$ cat src/rtl/next_pc_unit_pkg.sv
// Shared types for the fetch front end: PC sequencer states, reset vector and branch op codes.
package next_pc_unit_pkg;

  typedef enum logic [2:0] {
    StBoot,
    StRun,
    StStall,
    StHalted,
    StTrap
  } pcState_e;

  localparam logic [31:0] DefaultResetVector = 32'h0000_0000;

  // Branch unit operation codes; the branch unit raises NextPCSrc from these.
  typedef enum logic [2:0] {
    BrBeq  = 3'd0,
    BrBne  = 3'd1,
    BrBlt  = 3'd2,
    BrBge  = 3'd3,
    BrBltu = 3'd4,
    BrBgeu = 3'd5,
    BrJal  = 3'd6,
    BrJalr = 3'd7
  } brOp_e;

endpackage

$ cat src/rtl/next_pc_unit_sat_counter.sv
// Up-counter that sticks at all-ones instead of wrapping.
module sat_counter #(
  parameter int unsigned Width = 16
) (
  input  logic             clk,
  input  logic             rst_n,
  input  logic             inc,
  output logic [Width-1:0] count
);

  localparam logic [Width-1:0] One = {{(Width-1){1'b0}}, 1'b1};

  logic [Width-1:0] countQ;

  always_ff @(posedge clk or negedge rst_n) begin
    if (!rst_n) begin
      countQ <= '0;
    end else if (inc && (countQ != '1)) begin
      countQ <= countQ + One;
    end
  end

  assign count = countQ;

endmodule

$ cat src/rtl/next_pc_unit.sv
// PC sequencer: sequential/redirect fetch addressing with stall, halt and misaligned-target trap.
module next_pc_unit
  import next_pc_unit_pkg::*;
#(
  parameter logic [31:0] RESET_VECTOR = DefaultResetVector,
  parameter int unsigned CNT_W        = 16
) (
  input  logic             clk,
  input  logic             rst_n,
  input  logic             NextPCSrc,
  input  logic [31:0]      BrTarget,
  input  logic             halt,
  input  logic             imem_ready,
  output logic             imem_req,
  output logic [31:0]      PC,
  output logic [31:0]      PCPlus4,
  output logic             retired,
  output logic             trap,
  output logic [31:0]      trap_pc,
  output logic [CNT_W-1:0] taken_count
);

  pcState_e    stateQ;
  logic [31:0] pcQ;
  logic [31:0] trapPcQ;

  logic active;
  logic accept;
  logic misaligned;
  logic takeRedirect;

  assign active     = (stateQ == StRun) || (stateQ == StStall);
  assign accept     = active && imem_ready;
  // halt wins over a redirect, so a misaligned target is only fatal without halt.
  assign misaligned = NextPCSrc && BrTarget[1] && !halt;
  assign takeRedirect = accept && NextPCSrc && !halt && !BrTarget[1];

  assign imem_req = active;
  assign retired  = accept && !misaligned;
  assign PC       = pcQ;
  assign PCPlus4  = pcQ + 32'd4;
  assign trap     = (stateQ == StTrap);
  assign trap_pc  = trapPcQ;

  always_ff @(posedge clk or negedge rst_n) begin
    if (!rst_n) begin
      stateQ  <= StBoot;
      pcQ     <= RESET_VECTOR;
      trapPcQ <= '0;
    end else begin
      unique case (stateQ)
        StBoot: stateQ <= StRun;
        StRun, StStall: begin
          if (!imem_ready) begin
            stateQ <= StStall;
          end else if (halt) begin
            stateQ <= StHalted;
          end else if (misaligned) begin
            stateQ  <= StTrap;
            trapPcQ <= BrTarget;
          end else begin
            stateQ <= StRun;
            pcQ    <= NextPCSrc ? {BrTarget[31:1], 1'b0} : PCPlus4;
          end
        end
        default: ;  // HALTED and TRAP are left only through reset
      endcase
    end
  end

  sat_counter #(
    .Width(CNT_W)
  ) u_taken_cnt (
    .clk  (clk),
    .rst_n(rst_n),
    .inc  (takeRedirect),
    .count(taken_count)
  );

endmodule

$ cat config.mk
export PLATFORM = asap7
export DESIGN_NAME = next_pc_unit
export DESIGN_NICKNAME = d
export VERILOG_FILES = /design/src/rtl/next_pc_unit_pkg.sv /design/src/rtl/next_pc_unit_sat_counter.sv /design/src/rtl/next_pc_unit.sv
export SDC_FILE = /design/constraint.sdc
export NUM_CORES = 1
export LEC_CHECK = 0
export BUFFER_PORTS_ARGS = -buffer_cell BUFx2_ASAP7_75t_R
export CORE_ASPECT_RATIO = 1.2
export CORE_MARGIN = 1.2
export CORE_UTILIZATION = 45
export CORNER = TC
export DETAILED_ROUTE_END_ITERATION = 12
export PLACE_DENSITY = 0.74
export SYNTH_ARGS = -nofsm -noshare
export SYNTH_HDL_FRONTEND = slang
export SYNTH_HIERARCHICAL = 1
export SYNTH_MINIMUM_KEEP_SIZE = 0
export SYNTH_SLANG_ARGS = --single-unit
export TNS_END_PERCENT = 100
$ cat constraint.sdc
# times in ps, capacitances in fF
create_clock -name clk -period 535 [get_ports clk]
set_clock_uncertainty 20 [all_clocks]
set_input_delay 26.75 -clock clk [delete_from_list [all_inputs] [get_ports clk]]
set_output_delay 26.75 -clock clk [all_outputs]
set_load 1 [all_outputs]
# After elaboration in Yosys (flattened, before gate mapping)

Index checks and enable logic that the tools add are counted.

Flip-flop bits (word level): 83
Bits of input ports: 37
Output and inout port bits: 115
Word-level logic and storage cells: 34

Add/sub/neg operators: 2
Eq/ne operators: 4
Multiplexer cells: 5
Bitwise gates (word level): 2
Reductions and logical operators: 17

Operators by type and width:

| operator                | number |
|---|---|
| $add A32 B3 Y32 const B | 1 |
| $mux W32                | 1 |
| $add A16 B1 Y16 const B | 1 |
| $ne A16 B16 Y1 const B  | 1 |
| $mux W3                 | 3 |
| $logic_and A1 B1 Y1     | 8 |
| $reduce_and A4 Y1       | 2 |
| $pmux W3 S2             | 1 |
| $eq A3 B1 Y1 const B    | 1 |
| $eq A3 B2 Y1 const B    | 1 |
| $eq A3 B3 Y1 const B    | 1 |
| $logic_not A1 Y1        | 3 |
| $logic_not A3 Y1        | 1 |
| $not A1 Y1              | 2 |
| $reduce_bool A2 Y1      | 1 |
| $reduce_or A2 Y1        | 1 |
| $logic_or A1 B1 Y1      | 1 |

# Logic depth before layout (Yosys ltp)

Gate-level depths: netlist of the first run.

Word-level depth: 7
Depth in mapped cells: 8

# Modules after synthesis

The synthesis of the first run kept the hierarchy.

By module, submodules not included:

| module       | times used | cells an instance | area an instance (um^2) | sequential area each (um^2) |
|---|---|---|---|---|
| next_pc_unit | 1          | 454               | 59.472                  | 25.019 |
| sat_counter  | 1          | 79                | 12.101                  | 6.065 |

# Least setup slack after synthesis of the first run

OpenSTA, ideal clock, no wires.

Kind: reg2reg
Start: reg stateQ[1]
End: reg u_taken_cnt.countQ[5], in the netlist u_taken_cnt/count[5]
Setup time: 18.9 ps
Arrival time: 327.9 ps
Data required time: 496.1 ps
Setup slack: 168.3 ps
Cell stages (with the launch flop): 8
Buffers on the path: 0
Cells stage by stage: DFFASRHQNx1 -> XOR2x2 -> AND2x2 -> AND4x1 -> INVx1 -> OR4x1 -> OR4x1 -> XNOR2x2

Cells in the longest elaborated chain, start to end: 7
Elaborated cells between the ends (all ways): 8
Those cells by class: eq/ne: 2; reduce/logical: 6

Ends and longest elaborated chain:

| item                                                | line                           | RTL |
|---|---|---|
| start: declaration                                  | next_pc_unit.sv:23             | `pcState_e stateQ;` |
| start signal: assignment                            | next_pc_unit.sv:47             | `stateQ <= StBoot;` |
| start signal: assignment                            | next_pc_unit.sv:52             | `StBoot: stateQ <= StRun;` |
| start signal: assignment                            | next_pc_unit.sv:55             | `stateQ <= StStall;` |
| $eq A3 B1 Y1 / $eq A3 B2 Y1 (equally long branches) | next_pc_unit.sv:32             | `assign active = (stateQ == StRun) \|\| (stateQ == StStall);` |
| $logic_or A1 B1 Y1 *                                | next_pc_unit.sv:32             |  |
| via imem_req                                        | next_pc_unit.sv:14             | `output logic imem_req,` |
| $logic_and A1 B1 Y1 *                               | next_pc_unit.sv:33             | `assign accept = active && imem_ready;` |
| $logic_and A1 B1 Y1 * (3 in a row)                  | next_pc_unit.sv:36             | `assign takeRedirect = accept && NextPCSrc && !halt && !BrTarget[1];` |
| via takeRedirect                                    | next_pc_unit.sv:30             | `logic takeRedirect;` |
| $logic_and A1 B1 Y1 *                               | next_pc_unit_sat_counter.sv:18 | `end else if (inc && (countQ != '1)) begin` |
| end signal: assignment                              | next_pc_unit_sat_counter.sv:19 | `countQ <= countQ + One;` |
| end: declaration                                    | next_pc_unit_sat_counter.sv:13 | `logic [Width-1:0] countQ;` |

Mark *: on every way through the listed nets, which the timed path passes. The rest lies on a longest branch.
A chain may end at the register's enable or synchronous reset.

# Worst setup path in the final report of the first run

Start: reg pcQ[2], in the netlist PC[2]
End: out PCPlus4[25]

Cells in the longest elaborated chain, start to end: 1

Ends and longest elaborated chain:

| item                     | line               | RTL |
|---|---|---|
| start: declaration       | next_pc_unit.sv:24 | `logic [31:0] pcQ;` |
| start signal: assignment | next_pc_unit.sv:63 | `pcQ <= NextPCSrc ? {BrTarget[31:1], 1'b0} : PCPlus4;` |
| $add A32 B3 Y32          | next_pc_unit.sv:41 | `assign PCPlus4 = pcQ + 32'd4;` |
| end: declaration         | next_pc_unit.sv:16 | `output logic [31:0] PCPlus4,` |

No other way between the ends.

==> results of run 1 <==
-- stage by stage --
stage / setup slack (ps) / instance area (µm²)
2_1_floorplan: 168.3 / 75.12
3_3_place_gp: 121.4 / 87.01
3_5_place_dp: 116.0 / 87.01
4_1_cts: 37.37 / 95.88
5_1_grt: 23.06 / 95.88
6_report: 36.11 / 95.88
-- worst reg2reg max path: cells and delay by family (launching register included) --
kind	cells	stage delay (ps)
flops	1	81
simple gates	5	297
-- Yosys cell counts --
cell type	instances	area share, %
AND4x1	3	0.43
TIEHIx1	2	0.12
OR4x1	23	3.3
OR2x6	1	0.24
OAI22x1	2	0.41
AO22x1	2	0.37
XNOR2x2	21	4.7
OA211x2	7	1.1
AOI211x1	2	0.49
AO221x1	7	1.4
OR4x2	2	0.33
DFFASRHQNx1	82	43
AND5x1	2	0.33
AO21x1	51	6.2
OAI21x1	17	2.8
OR5x1	7	1.1
OR3x1	26	3.2
OR5x2	1	0.18
NAND2x1	10	1.2
XOR2x2	2	0.45
AND3x1	15	1.8
OR2x2	11	1.3
BUFx2	31	3.2
XNOR2x1	4	0.98
AOI22x1	2	0.41
BUFx3	1	0.12
OA31x2	1	0.31
OA22x2	1	0.20
BUFx6f	2	0.41
AOI21x1	9	1.5
NOR2x1	41	5.0
TIELOx1	1	0.061
NAND3x1	1	0.22
OA21x2	20	2.9
AND2x2	27	3.3
AO32x1	1	0.16
NOR3x1	3	0.67
INVx1	92	5.6
-- placed cells by master, fill, tap and decap left out, types with 3 or more instances in the layout --
| master | n |
|---|---|
| BUFx3 | 7 |
| NOR2x1 | 41 |
| OR5x1 | 7 |
| AND2x2 | 27 |
| NAND2x1 | 10 |
| OR4x1 | 23 |
| BUFx2 | 247 |
| TIEHIx1 | 82 |
| AO221x1 | 7 |
| OR3x1 | 26 |
| AND3x1 | 15 |
| DFFASRHQNx1 | 82 |
| OAI21x1 | 17 |
| AO21x1 | 51 |
| BUFx4 | 9 |
| AOI21x1 | 9 |
| OR2x2 | 11 |
| NOR3x1 | 3 |
| XNOR2x1 | 4 |
| OA21x2 | 20 |
| AND4x1 | 3 |
| INVx1 | 92 |
| INVx6 | 3 |
| XNOR2x2 | 21 |
| OA211x2 | 7 |
-- metal layers --
layer / share of wire, % / GRT usage [%] / wire, µm
M3: 51 / 20.76 / 913
M5: 3.8 / 2.715 / 68
M6: 0 / 0 / 0
M4: 10 / 3.311 / 187
M7: 0 / 0 / 0
M2: 35 / 20.59 / 623
-- flip-flops by register name, summed over array words and instances (netlist names) --
| register | flops |
|---|---|
| trap_pc | 32 |
| stateQ | 3 |
| u_taken_cnt/count | 16 |
| PC | 31 |
-- how the worst min path moves through the flow --
stage,endpoint,slack (ps),depth (start not counted)
2_1_floorplan,PC[10],-14,0
3_3_place_gp,trap_pc[0],32,2
3_5_place_dp,trap_pc[0],32,2
4_1_cts,trap_pc[26],2,6
5_1_grt,trap_pc[13],2,4
6_report,trap_pc[13],-0.8,4
-- timing repair --
item	CTS	global route
endpoints found under the hold margin	144	0
hold buffers	98	0
endpoints found under the setup margin	0	0
-- cells by family (layout without fill, tap and decap cells) --
| family | count (synthesis) | count (layout) | synth area share (%) |
|---|---|---|---|
| AOI/OAI and AO/OA | 122 | 122 | 18.23 |
| xor gates and xnor gates | 27 | 27 | 6.132 |
| buffers and inverters | 126 | 363 | 9.309 |
| DFF | 82 | 82 | 43.43 |
| other | 3 | 84 | 0.1833 |
| and+or+nand+nor | 173 | 173 | 22.71 |
-- power groups by stage --
| stage | Sequential (µW) | Combinational (µW) | Clock [µW] |
|---|---|---|---|
| floorplan | 342 | 278 | 0 |
| global placement | 360 | 412 | 0 |
| detailed placement | 364 | 416 | 0 |
| CTS | 358 | 460 | 117 |
| global route | 365 | 485 | 123 |
| finish | 359 | 460 | 117 |
-- area by class of cell --
class	instances	area [µm²]	area share, %
Multi-Input combinational cell	322	33.69	35.14
Sequential cell	82	31.08	32.42
Timing Repair Buffer	255	18.76	19.57
Inverter	92	4.024	4.197
Tie cell	84	3.674	3.832
Tap cell	100	2.916	3.041
Clock buffer	10	1.123	1.171
Clock inverter	6	0.5978	0.6235
==> results.md, run 1 <==
* Minimum period implied by the final worst setup slack at between 400 and 500 ps
* Count of synthesis-stage warnings from yosys at 33
* Largest driver fanout on the critical path at 14
* Net load switching power at ~350 µW
* Total negative slack at 0 ps
* TritonCTS clock tree: done
* Endpoint of the worst setup timing path: PCPlus4[25]
* Max Cap Violations at 0
* Arr. time, crit path at about 450 ps
* Worst min-delay path class: in2async
* Post-Route Utilization at 62.04%
* Worst Tran Pin Value at roughly 160 ps
* Die footprint at around 230 µm²
* Worst vdd ir at between 0.002 and 0.0025 V
* Dpl hpwl at ~1300 µm
* Placed cell count at about 840
* Net count, final at 883
* Total of fill cells in the finished design at between 800 and 900
* Core area at approximately 150 µm²
* Worst r2r src: PC[2]
* Net switching fraction of the power at 37.57%
* Routability congestion estimate at 0.5954
* Die extent in x at roughly 14 µm
* Average via count per standard cell at 6.379
* Sequential cell fraction of total power at about two fifths
* Routed vias at just over 6000
* Number of endpoints failing setup at the final stage at 0
* Flop and latch count out of synthesis at 82
* Buf/Inv on CP at 1
* Cts bufs inserted at 9
* Routed wire length at ~1800 µm
* Biggest cell delay along the critical path at 84 ps
* I/O pins at between 150 and 200
* Startpoint-to-endpoint class of the critical path: reg2out
* Critical path startpoint: PC[2]
* DRC viols at 0
* CP Launch Type: flop
* Clock power frac at roughly 13%
* Total number of cells along the worst setup path at 6
* Effective utilization at floorplan at about 46%
* Worst reg2reg endpoint: PC[25]
* Violations in the final reports: negative hold slack
* Leakage at 0.06898 µW
* Die Span Y at roughly 16 µm
* GRT Residual Overflow at 0
* Pin count of the biggest net entering global routing at 83
* Worst Hold Slack at -0.7780 ps
* Most frequent cell on the critical path: OR3x1
* Worst-path cell with the longest stage delay: OR3x1
* Wire length of the first global-routing pass at approximately 2900 µm
* Post-cts resize count at 0
* Level count of the clock H-tree at 3
* RSZ-0062 raised after global routing: no
* Part of the Yosys area used for sequential elements at 43.43%
* Synthesis-to-layout area growth at 33.96%
* Total power consumption of the routed design at 935.7 µW
* Portion of the clock cycle consumed by the worst path in the final layout at roughly 93%
* Number of DRC markers after the initial detailed-route iteration at roughly 170
* Relative slew slack at about 48%
* Clock slew at the register clock pins of the worst setup and hold paths at between 20 and 30 ps
* Worst-case reg-to-reg path depth at 5
* Buffer cell driving the clock tree root: BUFx4
* Final hold violation count at 1
* Total routing usage reported by global routing at under 10%
* Outcome: finished, violations left
* Remaining antenna violation count after routing at 0
* Category of cells accounting for the largest share of critical-path delay: simple AND/OR/NAND/NOR gates
* Row cnt at 50
* Number of post-CTS setup repair buffers at 0
* Internal power component at slightly below 600 µW
* Antenna fix cells at 0
* Critical-path cell list: OR5x2 > OR3x1 > OR3x1 > NOR2x1 > XNOR2x2 > BUFx2
* Final Instance Count excl. Fillers at about 950
* Count of distinct cell types in the synthesized netlist at 38
* Number of buffers on the longest clock path at 2
* Worst-Skew Late Latency at ~67 ps
* Crit path required time at 488 ps
* Combinational Power Share at between 40% and 50%
* Number of slew-limit violations in the final report at 0
* Number of global-route vias before repair at ~5800
* Kind of end point of the critical path: output port
* CTS Sinks at just over 80
* Max Clk Rate at around 2000 MHz
* WL per Instance at about 1.9 µm
* Number of optimization iterations in the first detailed-route pass at 4
* Register-to-register setup slack at approximately 130 ps
* Syn avg cell area at approximately 0.13 µm²
* Power density normalized to cell area at ~9800 mW/mm²
* Post-synthesis instance area at 71.57 µm²
* Port-buffer cells at 149
* Post-Synthesis Cells at around 530
* Fraction of layout instances using a drive strength above 1 at around 43%
Power figures use the tool's default switching activity.
==> inputs of run 2 (changes only) <==
- CORE_ASPECT_RATIO: 1.2 -> not set
==> results.md, run 2 (synthesis results as in run 1) <==
* Outcome: finished, final reports clean (was finished, violations left)
* Buf/Inv on CP at 1 (unchanged)
* Arr. time, crit path at 450 ps (was 452 ps)
* Origin of the worst min-delay path: BrTarget[26]
* I/O pins at 152 (unchanged)
* Worst r2r src: PC[2] (unchanged)
* Max Cap Violations at 0 (unchanged)
* Number of endpoints failing setup at the final stage at 0 (unchanged)
* Most frequent cell on the critical path: OR3x1 (unchanged)
* Minimum period implied by the final worst setup slack at 496.9 ps (was 498.9 ps)
* Worst-case reg-to-reg path depth at 5 (unchanged)
* Worst-Skew Late Latency at 66 ps (was 67 ps)
* Net count, final at 884 (was 883)
* Die Span Y at 15.01 µm (was 16.21 µm)
* Pin count of the biggest net entering global routing at 46 (was 83)
* Total routing usage reported by global routing at 9.848% (was 9.738%)
* Number of post-CTS setup repair buffers at 0 (unchanged)
* Die extent in x at 15.01 µm (was 13.91 µm)
* Number of DRC markers after the initial detailed-route iteration at 244 (was 167)
* Number of slew-limit violations in the final report at 0 (unchanged)
* Hold Path Sink: trap_pc[26]
* Core area at 155.6 µm² (was 154.5 µm²)
* GRT Residual Overflow at 0 (unchanged)
* Critical-path cell list: OR5x2 > OR3x1 > OR3x1 > NOR2x1 > XNOR2x2 > BUFx2 (unchanged)
* Largest driver fanout on the critical path at 14 (unchanged)
* Crit path required time at 488 ps (about the same)
* Total of fill cells in the finished design at 834 (unchanged)
* Area occupied by registers at 31.08 µm² (unchanged)
* RSZ-0062 raised after global routing: no (unchanged)
* Total negative slack at 0 ps (unchanged)
* Routed wire length at 1830 µm (was 1794 µm)
* Number of flip-flops under the largest register name at 32 (unchanged)
* Startpoint-to-endpoint class of the critical path: reg2out (unchanged)
* CP Launch Type: flop (unchanged)
* Final design instance area without fill at 95.64 µm² (was 95.88 µm²)
* Dpl hpwl at 1304 µm (was 1290 µm)
* Total number of cells along the worst setup path at 6 (unchanged)
* Fraction of layout instances using a drive strength above 1 at 42.96% (was 42.89%)
* Portion of the clock cycle consumed by the worst path in the final layout at 92.88% (was 93.25%)
* Worst-path cell with the longest stage delay: OR3x1 (unchanged)
* Leakage at 0.06888 µW (was 0.06898 µW)
* Average via count per standard cell at 6.493 (was 6.379)
* Routability congestion estimate at 0.5898 (was 0.5954)
* Biggest cell delay along the critical path at 84 ps (about the same)
* Buffer cell driving the clock tree root: BUFx4 (unchanged)
* Worst reg2reg endpoint: PC[25] (unchanged)
* Placed instance area at 86.63 µm² (was 87.01 µm²)
* Most common library cell in the layout ignoring fill and taps: BUFx2 (unchanged)
* Cts bufs inserted at 9 (unchanged)
* TritonCTS clock tree: done (unchanged)
* DRC viols at 0 (unchanged)
* Worst Hold Path Cells at 6
* Total power consumption of the routed design at 934.3 µW (was 935.7 µW)
* Worst min-delay path class: in2reg (was in2async)
* Synthesis-to-layout area growth at 33.63% (was 33.96%)
* Final hold violation count at 0 (was 1)
* Remaining antenna violation count after routing at 0 (unchanged)
* Worst vdd ir at 0.002330 V (was 0.002262 V)
* Worst Tran Pin Value at 175.2 ps (was 164.9 ps)
* Clock slew at the register clock pins of the worst setup and hold paths at 28 ps (was 27 ps)
* WL per Instance at 1.939 µm (was 1.886 µm)
* Register-to-register setup slack at 134 ps (about the same)
* CTS Sinks at 82 (unchanged)
* Wire length of the first global-routing pass at 2881 µm (was 2856 µm)
* Category of cells accounting for the largest share of critical-path delay: simple AND/OR/NAND/NOR gates (unchanged)
* Number of buffers on the longest clock path at 2 (unchanged)
* Number of global-route vias before repair at 5791 (was 5848)
* Port-buffer cells at 149 (unchanged)
* Level count of the clock H-tree at 3 (unchanged)
* Antenna fix cells at 0 (unchanged)
* Routed vias at 6129 (was 6066)
* Max Clk Rate at 2013 MHz (was 2004 MHz)
* Number of optimization iterations in the first detailed-route pass at 4 (unchanged)
* Power density normalized to cell area at 9769 mW/mm² (was 9760 mW/mm²)
* Relative slew slack at 45.26% (was 48.48%)
* Die footprint at 225.3 µm² (was 225.6 µm²)
* Effective utilization at floorplan at 46.00% (was 46.31%)
* Kind of end point of the critical path: output port (unchanged)
* Footprint of the multi-input gates at 33.69 µm² (unchanged)
* Most frequent cells in the layout: 249 x BUFx2, 92 x INVx1, 82 x DFFASRHQNx1, 82 x TIEHIx1, 51 x AO21x1 (was 247 x BUFx2, 92 x INVx1, 82 x DFFASRHQNx1, 82 x TIEHIx1, 51 x AO21x1)
* Row cnt at 46 (was 50)
## run 2: cell count changes in the layout (fill, tap and decap cells not counted)
cell	before	now
BUFx10	1	0
BUFx2	247	249
BUFx6f	1	0
BUFx8	0	2
INVx3	1	2
INVx4	2	1
INVx5	0	1
INVx6	3	1
## run 2: worst reg2reg max path, delay by kind of cell, from the launching register on
| family | cells | stage delay [ps] |
|---|---|---|
| simple gates | 5 | 298 |
| flops | 1 | 81 |
## run 2: how the worst max path moves through the flow
stage	startpoint	end	slack [ps]
2_1_floorplan	stateQ[1]	u_taken_cnt/count[5]	168
3_5_place_dp	PC[2]	PCPlus4[25]	116
6_report	PC[2]	PCPlus4[25]	38
3_3_place_gp	PC[2]	PCPlus4[25]	121
5_1_grt	PC[2]	PCPlus4[25]	24
4_1_cts	PC[2]	PCPlus4[25]	37
## run 2: power breakdown
group | internal [µW] | total, µW | switching (µW)
registers | 274 | 358 | 84.5
logic | 266 | 460 | 194
clock network | 47.7 | 116 | 68.3
total | 587 | 934 | 347
## run 2: area by class of cell
type	count	area share (%)
Clock buffer	11	1.326
Tap cell	92	2.805
Inverter	92	4.207
Timing Repair Buffer	256	19.62
Tie cell	84	3.841
Clock inverter	5	0.4726
Sequential cell	82	32.50
Multi-Input combinational cell	322	35.23
## run 2: layer usage
metal  up-vias  wire (µm)  global-route usage (%)
M7           -          0                       0
M3         441        920                   20.29
M1        2296          -                       -
M5           0         82                   3.614
M2        3297        645                   21.23
M6           0          0                       0
M4          95        182                   3.016
## run 2: stage by stage
step	cells	setup slack [ps]	util (%)	hold slack, ps
finish	944	38.11	61.47	2.478
global route	944	23.61	61.47	0.4922
CTS	944	37.42	61.47	0.6326
detailed placement	828	115.9	55.68	32.12
global placement	828	121.1	55.68	31.72
floorplan	614	168.3	-	-14.41
## run 2: timing repair
| item | in CTS | in global routing |
|---|---|---|
| endpoints found under the hold margin | 99 | 0 |
| hold buffers | 100 | 0 |
| resized for setup | 0 | 0 |
| endpoints found under the setup margin | 0 | 0 |
==> inputs of run 3 (changes only) <==
- ABC_AREA: not set -> 1
- PLACE_DENSITY: 0.74 -> 0.73
==> results.md, run 3 <==
* GRT Residual Overflow at 0 (unchanged)
* Routed vias at 6473 (was 6129)
* Dpl hpwl at 1480 µm (was 1304 µm)
* Largest driver fanout on the critical path at 5 (was 14)
* Worst Hold Slack at 4.025 ps (was 2.478 ps)
* Net switching fraction of the power at 32.03% (was 37.15%)
* Worst Hold Path Cells at 5 (was 6)
* Most frequent cells in the layout: 231 x BUFx2, 106 x INVx1, 93 x NOR2x1, 85 x NAND2x1 (was 249 x BUFx2, 92 x INVx1, 82 x DFFASRHQNx1, 82 x TIEHIx1, 51 x AO21x1)
* Number of endpoints failing setup at the final stage at 0 (unchanged)
* Routed wire length at 1937 µm (was 1830 µm)
* Pin count of the biggest net entering global routing at 47 (was 46)
* Count of synthesis-stage warnings from yosys at 33 (unchanged)
* Cts bufs inserted at 9 (unchanged)
* Level count of the clock H-tree at 3 (unchanged)
* Post-synthesis instance area at 82.41 µm² (was 71.57 µm²)
* Worst vdd ir at 0.001266 V (was 0.002330 V)
* Core area at 177.9 µm² (was 155.6 µm²)
* Hold Path Sink: PC[29] (was trap_pc[26])
* Commonest cells in the synthesized netlist: 106 x INVx1, 93 x NOR2x1, 85 x NAND2x1 (was 92 x INVx1, 82 x DFFASRHQNx1, 51 x AO21x1)
* CP Launch Type: flop (unchanged)
* Async set or reset register ratio after synthesis at 100.0% (unchanged)
* Worst min-delay path class: in2reg (unchanged)
* Arr. time, crit path at 343 ps (was 450 ps)
* Sequential cell fraction of total power at 39.7% (was 38.3%)
* Outcome: finished, final reports clean (unchanged)
* Number of optimization iterations in the first detailed-route pass at 2 (was 4)
* Area share of the largest cell type after synthesis at 37.72% (was 43.43%)
* CTS Sinks at 82 (unchanged)
* Startpoint-to-endpoint class of the critical path: reg2out (unchanged)
* Die extent in x at 15.93 µm (was 15.01 µm)
* RSZ-0062 raised after global routing: no (unchanged)
* Combinational Power Share at 12.6% (was 49.3%)
* Remaining antenna violation count after routing at 0 (unchanged)
* Part of the Yosys area used for sequential elements at 37.72% (was 43.43%)
* Antenna fix cells at 0 (unchanged)
* DRC viols at 0 (unchanged)
* Die footprint at 253.8 µm² (was 225.3 µm²)
* I/O pins at 152 (unchanged)
* Cell with the most instances after synthesis: INVx1 (unchanged)
* Relative slew slack at 45.52% (was 45.26%)
* Fraction of layout instances using a drive strength above 1 at 35.43% (was 42.96%)
* Number of slew-limit violations in the final report at 0 (unchanged)
* Internal power component at 179.2 µW (was 587.1 µW)
* Total negative slack at 0 ps (unchanged)
* Number of buffers on the longest clock path at 2 (unchanged)
* Count of distinct cell types in the synthesized netlist at 29 (was 38)
* Number of flip-flops under the largest register name at 32 (unchanged)
* Syn avg cell area at 0.1272 µm² (was 0.1343 µm²)
* Clock power frac at 47.7% (was 12.4%)
* Number of post-CTS setup repair buffers at 0 (unchanged)
* Worst-Skew Late Latency at 65 ps (was 66 ps)
* Worst-case reg-to-reg path depth at 8 (was 5)
* Routability congestion estimate at 0.5867 (was 0.5898)
* Worst r2r src: stateQ[2] (was PC[2])
* Max Clk Rate at 2565 MHz (was 2013 MHz)
* Minimum period implied by the final worst setup slack at 389.8 ps (was 496.9 ps)
* Max Cap Violations at 0 (unchanged)
* Portion of the clock cycle consumed by the worst path in the final layout at 72.87% (was 92.88%)
* Worst reg2reg endpoint: u_taken_cnt/count[13] (was PC[25])
* Post-Synthesis Cells at 648 (was 533)
* WL per Instance at 1.841 µm (was 1.939 µm)
* Flop and latch count out of synthesis at 82 (unchanged)
* Origin of the worst min-delay path: BrTarget[29] (was BrTarget[26])
* Top flip-flop cell by instance count after synthesis: DFFASRHQNx1 (unchanged)
* Die Span Y at 15.93 µm (was 15.01 µm)
* Crit path required time at 488 ps (about the same)
* Buffer cell driving the clock tree root: BUFx4 (unchanged)
* Total routing usage reported by global routing at 9.418% (was 9.848%)
* Worst Tran Pin Value at 174.3 ps (was 175.2 ps)
* Row cnt at 49 (was 46)
* Clock slew at the register clock pins of the worst setup and hold paths at 24 ps (was 28 ps)
* Most common library cell in the layout ignoring fill and taps: BUFx2 (unchanged)
* Post-synth top area cell: DFFASRHQNx1 (unchanged)
* Port-buffer cells at 149 (unchanged)
* Synthesis-to-layout area growth at 27.94% (was 33.63%)
* Number of global-route vias before repair at 6023 (was 5791)
* TritonCTS clock tree: done (unchanged)
* Average via count per standard cell at 6.153 (was 6.493)
* Final hold violation count at 0 (unchanged)
* Kind of end point of the critical path: output port (unchanged)
* Top cells by area, synth: DFFASRHQNx1 38%, NOR2x1 9.9%, NAND2x1 9.0% (was DFFASRHQNx1 43%, AO21x1 6.2%, INVx1 5.6%)
* Wire length of the first global-routing pass at 3000 µm (was 2881 µm)
* Number of DRC markers after the initial detailed-route iteration at 185 (was 244)
* Effective utilization at floorplan at 46.32% (was 46.00%)
* Net count, final at 986 (was 884)
* Register-to-register setup slack at 146 ps (was 134 ps)
* Leakage at 0.08896 µW (was 0.06888 µW)
* Power density normalized to cell area at 2502 mW/mm² (was 9769 mW/mm²)
* Net load switching power at 84.49 µW (was 347.1 µW)
-- run 3: final cells by class --
type                            count  area [µm²]
Fill cell                        1003       72.46
Multi-Input combinational cell    422       43.38
Clock buffer                       14       1.720
Tap cell                           98       2.858
Clock inverter                      2      0.2041
Inverter                          114       5.161
Sequential cell                    82       31.08
Tie cell                           84       3.674
Timing Repair Buffer              236       17.35
-- run 3: how the worst max path moves through the flow --
stage | startpoint | to
global placement | stateQ[2] | u_taken_cnt/count[13]
CTS | PC[2] | PCPlus4[31]
global route | PC[2] | PCPlus4[31]
floorplan | stateQ[2] | u_taken_cnt/count[10]
detailed placement | stateQ[2] | u_taken_cnt/count[10]
finish | PC[2] | PCPlus4[31]
-- run 3: routing by layer --
| layer | share of wire [%] | vias up | GRT usage [%] | wire [µm] |
|---|---|---|---|---|
| M3 | 47 | 395 | 18.26 | 910 |
| M1 | - | 2491 | - | - |
| M6 | 0 | 0 | 0 | 0 |
| M4 | 11 | 92 | 3.158 | 213 |
| M2 | 37 | 3493 | 21.49 | 725 |
| M5 | 4.5 | 2 | 3.240 | 88 |
| M7 | 0 | - | 0 | 0 |
-- run 3: timing repair --
| action | CTS | global route |
|---|---|---|
| gates resized for setup | 0 | 0 |
| hold buffers | 80 | 1 |
| hold endpoints to repair | 109 | 1 |
| setup endpoints to repair | 0 | 0 |
-- run 3: kinds of logic after synthesis --
kind of cell / share of synthesized area [%]
AND/OR/NAND/NOR: 31.17
buffers and inverters: 9.483
AO/OA/AOI/OAI: 15.62
flip-flops: 37.72
XOR/XNOR: 5.839
other: 0.1592
-- run 3: metrics by stage --
stage	total power, µW	utilization, %	instances	setup slack, ps	instance area (µm²)
detailed placement	132.6	54.86	955	144.0	97.60
finish	263.8	59.27	1052	145.2	105.4
global route	273.0	59.27	1052	129.6	105.4
global placement	132.5	54.86	955	153.7	97.60
floorplan	122.9	-	729	181.7	85.95
CTS	265.1	59.22	1051	142.7	105.4
-- run 3: critical path, cell delays in order, from the launching register on --
cell and delay [ps]:
DFFASRHQNx1 82, NOR2x2 33, NAND2x2 33, NOR2x2 20, NAND2x2 27, NOR2x1 19
NAND2x1 17, AND2x2 25, BUFx2 20
-- run 3: power by group through the flow --
stage | combinational (µW) | clock (µW) | sequential (µW)
after CTS | 32.8 | 128 | 105
final | 33.2 | 126 | 105
after global placement | 24.1 | 0 | 108
after global routing | 35.3 | 133 | 105
after detailed placement | 24.2 | 0 | 108
after floorplan | 14.5 | 0 | 108
